`config.mk`:
```
export PLATFORM = asap7
export DESIGN_NAME = commit_unit_mw
export DESIGN_NICKNAME = d
export VERILOG_FILES = /design/src/rtl/ooop_defs_pkg.sv /design/src/rtl/commit_unit_mw_free_tag_fifo.sv /design/src/rtl/commit_unit_mw.sv
export SDC_FILE = /design/constraint.sdc
export NUM_CORES = 1
export LEC_CHECK = 0
export BUFFER_PORTS_ARGS = -buffer_cell BUFx2_ASAP7_75t_R
export CAP_MARGIN = 10
export CELL_PAD_IN_SITES_DETAIL_PLACEMENT = 1
export CELL_PAD_IN_SITES_GLOBAL_PLACEMENT = 1
export CORE_MARGIN = 1.5
export CORE_UTILIZATION = 35
export CORNER = TC
export CTS_CLUSTER_SIZE = 24
export DETAILED_ROUTE_END_ITERATION = 8
export GPL_TIMING_DRIVEN = 1
export PLACE_DENSITY_LB_ADDON = 0.1
export SETUP_SLACK_MARGIN = 15.0
export SYNTH_ARGS = -nofsm -noshare
export SYNTH_HDL_FRONTEND = slang
export SYNTH_SLANG_ARGS = --single-unit
export TNS_END_PERCENT = 1
```
`constraint.sdc`:
```
# times in ps, capacitances in fF
create_clock -name clk -period 2090 [get_ports clk]
set_input_delay 104.5 -clock clk [delete_from_list [all_inputs] [get_ports clk]]
set_output_delay 104.5 -clock clk [all_outputs]
set_load 5 [all_outputs]
```
`src/rtl/ooop_defs_pkg.sv`:
```
// Shared out-of-order pipeline definitions: physical/ROB tag widths and the
// per-lane commit record used by the commit stage.
package ooop_defs;

  localparam int PREG_W     = 7;
  localparam int ROB_TAG_W  = 4;
  localparam int ARCH_REG_W = 5;
  localparam int ARCH_REGS  = 32;

  typedef struct packed {
    logic                  valid;
    logic [ROB_TAG_W-1:0]  tag;
    logic                  rd_used;
    logic [ARCH_REG_W-1:0] rd_arch;
    logic [PREG_W-1:0]     dest_new;
    logic [PREG_W-1:0]     dest_old;
  } commit_lane_t;

endpackage

```
`src/rtl/commit_unit_mw_free_tag_fifo.sv`:
```
// Multi-push (up to PUSH_W per cycle, packed in lane order), single-pop FIFO
// holding released physical tags on their way back to the freelist.
module free_tag_fifo #(
  parameter  int DEPTH  = 8,
  parameter  int PUSH_W = 2,
  parameter  int DATA_W = 7,
  localparam int AW     = $clog2(DEPTH),
  localparam int PTR_W  = AW + 1
) (
  input  logic                           clk,
  input  logic                           rst,
  input  logic [PUSH_W-1:0]              push_valid,
  input  logic [PUSH_W-1:0][DATA_W-1:0]  push_data,
  input  logic                           pop,
  output logic                           head_valid,
  output logic [DATA_W-1:0]              head_data,
  output logic [PTR_W-1:0]               occupancy
);

  logic [DATA_W-1:0] mem [DEPTH];
  logic [PTR_W-1:0]  wr_ptr, rd_ptr;
  logic [PTR_W-1:0]  push_cnt;
  logic [AW-1:0]     wr_addr [PUSH_W];

  // Sparse push lanes are compacted: each valid lane lands after the ones below it.
  always_comb begin
    push_cnt = '0;
    for (int i = 0; i < PUSH_W; i++) begin
      // NOTE: blocking assignments here build a running sum across the loop; in
      // always_ff the same pattern would need <= and would not accumulate.
      wr_addr[i] = wr_ptr[AW-1:0] + push_cnt[AW-1:0];
      push_cnt   = push_cnt + PTR_W'(push_valid[i]);
    end
  end

  // NOTE: the storage array carries no reset; validity is tracked by the
  // pointers alone, which keeps the array as plain RAM.
  always_ff @(posedge clk) begin
    for (int i = 0; i < PUSH_W; i++) begin
      if (push_valid[i]) mem[wr_addr[i]] <= push_data[i];
    end
  end

  // Pointers carry one extra wrap bit: full = MSBs differ with equal low bits.
  always_ff @(posedge clk or posedge rst) begin
    if (rst) begin
      wr_ptr <= '0;
      rd_ptr <= '0;
    end else begin
      wr_ptr <= wr_ptr + push_cnt;
      rd_ptr <= rd_ptr + PTR_W'(pop);
    end
  end

  assign occupancy  = wr_ptr - rd_ptr;
  assign head_valid = (occupancy != '0);
  assign head_data  = head_valid ? mem[rd_ptr[AW-1:0]] : '0;

endmodule

```
`src/rtl/commit_unit_mw.sv`:
```
// Multi-wide in-order commit: retires up to COMMIT_W ROB heads, updates the
// retirement RAT and queues old tags for the freelist. Define
// COMMIT_UNIT_STATS_EN to add retired/stall counters.
module commit_unit_mw #(
  parameter  int COMMIT_W    = 2,
  parameter  int FREEQ_DEPTH = 8,
  parameter  int ARCH_REGS   = ooop_defs::ARCH_REGS,
  parameter  int PREG_W      = ooop_defs::PREG_W,
  parameter  int ROB_TAG_W   = ooop_defs::ROB_TAG_W,
  localparam int CNT_W       = $clog2(COMMIT_W + 1)
) (
  input  logic                             clk,
  input  logic                             rst,
  input  logic                             flush_i,
  input  logic [COMMIT_W-1:0]              rob_commit_valid_i,
  input  logic [COMMIT_W*ROB_TAG_W-1:0]    rob_commit_tag_i,
  input  logic [COMMIT_W-1:0]              rob_commit_rd_used_i,
  input  logic [COMMIT_W*5-1:0]            rob_commit_rd_arch_i,
  input  logic [COMMIT_W*PREG_W-1:0]       rob_commit_dest_new_i,
  input  logic [COMMIT_W*PREG_W-1:0]       rob_commit_dest_old_i,
  output logic [COMMIT_W-1:0]              commit_ready_o,
  output logic                             free_valid_o,
  output logic [PREG_W-1:0]                free_tag_o,
  input  logic                             free_ready_i,
  output logic [ARCH_REGS*PREG_W-1:0]      rrat_map_o,
  output logic [CNT_W-1:0]                 commit_count_o
`ifdef COMMIT_UNIT_STATS_EN
  ,
  output logic [31:0]                      stat_retired_o,
  output logic [31:0]                      stat_stall_o
`endif
);
  import ooop_defs::*;

  localparam int PTR_W = $clog2(FREEQ_DEPTH) + 1;

  commit_lane_t                        lane [COMMIT_W];
  logic [COMMIT_W-1:0]                 writes, retire, push_valid;
  logic [COMMIT_W-1:0][PREG_W-1:0]     push_data;
  logic [PTR_W-1:0]                    occupancy, free_slots, need_cnt;
  logic                                chain_ok;
  logic                                unused_tags;
  logic [PREG_W-1:0]                   rrat [ARCH_REGS];

  always_comb begin
    unused_tags = 1'b0;
    for (int i = 0; i < COMMIT_W; i++) begin
      lane[i].valid    = rob_commit_valid_i[i];
      lane[i].tag      = rob_commit_tag_i[i*ROB_TAG_W +: ROB_TAG_W];
      lane[i].rd_used  = rob_commit_rd_used_i[i];
      lane[i].rd_arch  = rob_commit_rd_arch_i[i*ARCH_REG_W +: ARCH_REG_W];
      lane[i].dest_new = rob_commit_dest_new_i[i*PREG_W +: PREG_W];
      lane[i].dest_old = rob_commit_dest_old_i[i*PREG_W +: PREG_W];
      writes[i]        = lane[i].valid && lane[i].rd_used && (lane[i].rd_arch != '0);
      unused_tags      = unused_tags ^ (^lane[i].tag);
    end
  end

  // Credit only slots free at cycle start; same-cycle pops are ignored.
  assign free_slots = PTR_W'(FREEQ_DEPTH) - occupancy;

  // Thermometer accept: any invalid lane or exhausted credit ends the group.
  always_comb begin
    commit_ready_o = '0;
    need_cnt       = '0;
    chain_ok       = !rst && !flush_i;
    for (int i = 0; i < COMMIT_W; i++) begin
      chain_ok = chain_ok && lane[i].valid;
      need_cnt = need_cnt + PTR_W'(writes[i]);
      if (need_cnt > free_slots) chain_ok = 1'b0;
      commit_ready_o[i] = chain_ok;
    end
  end

  always_comb begin
    commit_count_o = '0;
    for (int i = 0; i < COMMIT_W; i++) begin
      retire[i]      = rob_commit_valid_i[i] && commit_ready_o[i];
      push_valid[i]  = retire[i] && writes[i];
      push_data[i]   = lane[i].dest_old;
      commit_count_o = commit_count_o + CNT_W'(retire[i]);
    end
  end

  free_tag_fifo #(
    .DEPTH  (FREEQ_DEPTH),
    .PUSH_W (COMMIT_W),
    .DATA_W (PREG_W)
  ) u_free_fifo (
    .clk        (clk),
    .rst        (rst),
    .push_valid (push_valid),
    .push_data  (push_data),
    .pop        (free_valid_o && free_ready_i),
    .head_valid (free_valid_o),
    .head_data  (free_tag_o),
    .occupancy  (occupancy)
  );

  always_ff @(posedge clk or posedge rst) begin
    if (rst) begin
      for (int r = 0; r < ARCH_REGS; r++) rrat[r] <= PREG_W'(r);
    end else begin
      // NOTE: ascending lane order plus last-NBA-wins lets the youngest lane
      // own the entry when several lanes retire to the same rd.
      for (int i = 0; i < COMMIT_W; i++) begin
        if (push_valid[i]) rrat[lane[i].rd_arch] <= lane[i].dest_new;
      end
    end
  end

  always_comb begin
    for (int r = 0; r < ARCH_REGS; r++) rrat_map_o[r*PREG_W +: PREG_W] = rrat[r];
  end

`ifdef COMMIT_UNIT_STATS_EN
  logic        stall_cycle;
  logic [32:0] retired_sum;

  assign stall_cycle = rob_commit_valid_i[0] && !commit_ready_o[0] && !flush_i;
  assign retired_sum = {1'b0, stat_retired_o} + 33'(commit_count_o);

  always_ff @(posedge clk or posedge rst) begin
    if (rst) begin
      stat_retired_o <= '0;
      stat_stall_o   <= '0;
    end else begin
      stat_retired_o <= retired_sum[32] ? '1 : retired_sum[31:0];
      if (stall_cycle && (stat_stall_o != '1)) stat_stall_o <= stat_stall_o + 32'd1;
    end
  end
`endif

endmodule

```
-- After elaboration in Yosys (flattened, before gate mapping)
Memories as Yosys holds them, arrays and structs flattened.
Cells that the tools add are included.
W data, S select, Z words.
- flip-flop bits (word level): 232
- bits in writable memories: 56
- bits of input ports: 54
- output and inout bits: 236
- logic and storage cells: 85
- memories kept: 1
- memories (memory ; words ; width ; read ports ; clocked after Yosys merged registers in ; write ports ; line ; RTL):
    u_free_fifo.mem ; 8 ; 7 ; 1 ; 0 ; 2 ; commit_unit_mw_free_tag_fifo.sv:20 ; logic [DATA_W-1:0] mem [DEPTH];
- $add $sub $neg: 8
- $lt $le $gt $ge: 6
- muxes and demuxes: 15
- bitwise operators: 2
- reduce and logical (&&, ||, !) cells: 19
- operators by type and width (cell ; number):
    $bwmux W224 ; 2
    $mux W224 ; 2
    $demux W7 S5 ; 2
    $mux W7 ; 3
    $logic_and A1 B1 Y1 ; 14
    $ge A6 B6 Y1 const B ; 2
    $lt A6 B1 Y1 const B ; 2
    $not A5 Y6 ; 2
    $reduce_bool A5 Y1 ; 2
    $add A1 B1 Y2 ; 3
    $mux W1 ; 6
    $add A4 B1 Y4 ; 1
    $add A4 B4 Y4 ; 1
    $gt A1 B4 Y1 ; 1
    $gt A2 B4 Y1 ; 1
    $reduce_bool A4 Y1 ; 1
    $sub A4 B4 Y4 ; 1
    $sub A4 B4 Y4 const A ; 1
    $add A3 B1 Y3 ; 1
    $logic_not A1 Y1 ; 2

-- Longest topological paths before layout
- depth in word-level cells: 10
- mapped depth: 19
- depth with buffers taken out: 12

-- By module
Synthesis repeated with hierarchy kept, for this count alone.
- cells, all modules: 2014
- area, all modules: 258.066 µm²
- modules (own cells, without submodules) (module ; instances ; cells an instance ; area an instance (µm²) ; sequential area each (µm²)):
    commit_unit_mw ; 1 ; 1568 ; 202.502 ; 82.260
    free_tag_fifo ; 1 ; 446 ; 55.564 ; 19.362

-- Worst setup path after synthesis
OpenSTA, ideal clock, no wires.
- path type: in2reg
- start: in rob_commit_rd_arch_i[1]
- end: mem u_free_fifo.mem[3][3]
- library setup time: 20.0 ps
- data arrival time: 593.7 ps
- required time: 2070.0 ps
- slack: 1476.3 ps
- stages: 18
- path through: BUFx2 -> OR2x2 -> BUFx2 -> OA21x2 -> BUFx3 -> MAJx2 -> AND2x2 -> AO21x2 -> INVx3 -> BUFx3 -> BUFx3 -> FAx1 -> BUFx2 -> OR3x1 -> BUFx2 -> BUFx2 -> NAND2x1 -> OA31x2
- RTL lines (item ; line ; RTL):
    from (decl) ; commit_unit_mw.sv:18 ; input logic [COMMIT_W*5-1:0] rob_commit_rd_arch_i,
    to (decl) ; commit_unit_mw_free_tag_fifo.sv:20 ;

==> flow_summary.toml <==
[run_status]
status = "finished clean"

[drt]
drc = 0
drt_wl_total_mm = 9.66
wl_per_cell_um = 3.44
first_iter_violations = 503
num_vias = 23200
drtPass1Iterations = 4
vias_per_cell = 8.26
drtAntennaViolNets = 0

[sta]
period_needed_ps = 978
hold_viol = 0
timing.fmax_mhz = 1020
period_share_pct = 46.8
slew_viol_final = 0
tns_ps = 0
worst_pin_slew_ps = 255
slew-limit-headroom_pct = 20.5
skew_ps = 6.22
finalSetupViolations = 0
rsz0062_at_grt = "no"

[clocking]
clock_latency_ps = 91
htree_levels = 1
cts_resized = 0
hold_buffers = 0
cts_tree = "built"
clock_path_buffers = 3
cts_sinks = 281
cts_setup_buffers = 0
root_buffer = "BUFx8"
clk_pin_slew_worst_paths_ps = 14
cts-buffers-inserted = 19

[floorplan]
die_area_um2 = 944
die_y_um = 30.7
die_w_um = 30.7
ios = 290
core-area_um2 = 763
start_util_pct = 35.2
rows = 102

[layout]
area_growth_pct = 12.3
fillCellCount = 4966
nets = 2593
utilization_pct = 39.6
final_layout_size_suffix_gt1_share_pct = 30.9
n_antenna_cell = 0

[setup_path]
endpoint_kind = "flip-flop"
rrSetupSlack_ps = 1112
required_ps = 2167
crit_type = "flip-flop to flip-flop"
cp.arrival_ps = 1055
startpoint_type = "flip-flop"
crit_fanout = 80

[run]
maxCapViolCount = 0

[synthesis]
synth_seq_cells = 281
synth_top_area_share_pct = 31.7
synth_area_leaders = "DFFASRHQNx1, OA21x2, AO21x1"
synth_area_per_cell_um2 = 0.123
synthArstFlopShare_pct = 80.1
synth_cell_types = 41
post_synth_instance_area_um2 = 269
ys_seq_area_share_pct = 37.8
yosys_warnings = 1
syn-instance-count = 2183
ys.flop_type = "DFFASRHQNx1"
yosysTopAreaCell = "DFFASRHQNx1"

[power]
p_per_area_mw_per_mm2 = 2410
peakVddDrop_uv = 878
power.total_uw = 729
leakage_nw = 254

[min_path]
hp-class = "input pin to asynchronous set/reset pin"

[global_routing]
gr-total-overflow = 0
grt_pass1_vias = 20900
grtUsageTotal_pct = 11.9
grt_max_degree = 118
grt_pass1_wl_mm = 13.7

[placed_design]
gp_congestion = 0.569
post-dp-hpwl_mm = 6.33
port_buffers = 274
cell usage in the layout (no fill, tap or decap), drive strengths merged, types with 37 or more instances in the layout:
cell type,n
AND2,39
AND3,95
AND4,100
AO21,246
AOI21,45
BUF,315
DFFASRHQN,225
DFFHQN,56
INV,319
NAND2,167
NOR2,37
OA21,332
OA211,38
OR3,90
OR4,103
TIEHI,225
cell type report:
class / instances / area [um^2] / share of cell area [%]
tie cells: 232 / 10.1 / 3.36
clock buffers: 26 / 6.69 / 2.22
well taps: 256 / 7.46 / 2.47
multi-input cells: 1401 / 140 / 46.2
flip-flops and latches: 281 / 102 / 33.6
repair buffers: 289 / 21.9 / 7.24
clock inverters: 6 / 0.758 / 0.251
inverters: 314 / 13.9 / 4.60
metrics by stage:
stage	instances	instance area, um^2	setup WS (ps)	hold WS [ps]
global route	2805	302	1083	24.2
global placement	2772	294	1140	68.0
floorplan	2413	279	995	66.5
detailed placement	2772	294	1133	68.4
CTS	2804	302	1135	33.3
finish	2805	302	1112	27.2
worst paths after layout:
path	startpoint	to	depth (start not counted)
setup / recovery	u_free_fifo.rd_ptr[1]	u_free_fifo.mem[7][3]	13
setup reg to reg	u_free_fifo.rd_ptr[1]	u_free_fifo.mem[7][3]	13
hold reg to reg	u_free_fifo.mem[6][0]	u_free_fifo.mem[6][0]	2
hold / removal	rst	u_free_fifo.rd_ptr[2]	2
max in group asynchronous	rst	rrat_map_o[73]	3
min in group clk	rob_commit_dest_old_i[2]	u_free_fifo.mem[4][2]	3
sequential cells by signal, summed over array words and instances, names as in the netlist:
name and flops:
u_free_fifo.mem 56, u_free_fifo.rd_ptr 4, u_free_fifo.wr_ptr 4, rrat_map_o 217
critical path, cell delays in order, from the launching register on:
cell and delay (ps):
DFFASRHQNx1 56, BUFx3 60, INVx1 113, AO211x2 59
AO31x2 22, AND3x2 86, INVx3 78, NAND2x2 54
AO21x2 41, INVx4 54, FAx1 123, OR3x1 91
OR2x2 41, OA211x2 25
cell usage after synthesis (2+ instances only):
library cell	instances
AO211x2	7
AOI21x1	45
INVx1	309
AND5x1	6
BUFx2	172
OR5x1	21
AND3x1	94
AO21x1	245
NAND3x1	2
OAI21x1	14
BUFx3	12
INVx2	4
NAND2x1	166
OR2x2	11
AND4x1	100
OR3x1	90
AND2x2	39
OA21x2	332
OA211x2	38
OR4x1	103
NOR2x1	37
XOR2x2	4
XNOR2x2	6
AO221x1	14
OA31x2	16
DFFASRHQNx1	225
AO31x2	2
DFFHQNx1	56
per-layer routing:
| metal | vias to the layer above | track usage, % | wire length (um) | part of all wire [%] |
|---|---|---|---|---|
| M1 | 8025 | - | - | - |
| M2 | 13400 | 28.0 | 3730 | 39 |
| M3 | 1490 | 24.8 | 4770 | 49 |
| M4 | 225 | 2.67 | 876 | 9.1 |
| M5 | 4 | 1.92 | 274 | 2.8 |
| M6 | 2 | 0.119 | 10 | 0.10 |
| M7 | - | 0 | 0 | 0 |
report_power, final:
group | switching (mW) | internal [mW]
clock | 0.0629 | 0.0682
combinational | 0.209 | 0.155
sequential | 0.0286 | 0.206
total | 0.300 | 0.429
cell families (layout without fill, tap and decap cells):
| family | Yosys count | count (layout) | share of synthesized area [%] |
|---|---|---|---|
| and+or+nand+nor | 671 | 671 | 23.3 |
| buffers and inverters | 499 | 635 | 10.2 |
| adders and majority gates | 2 | 2 | 0.125 |
| DFF | 281 | 281 | 37.8 |
| xor gates and xnor gates | 10 | 10 | 0.596 |
| other | 2 | 232 | 0.0325 |
| AOI/OAI and AO/OA | 718 | 718 | 27.9 |
(Power assumes the default switching activity.)
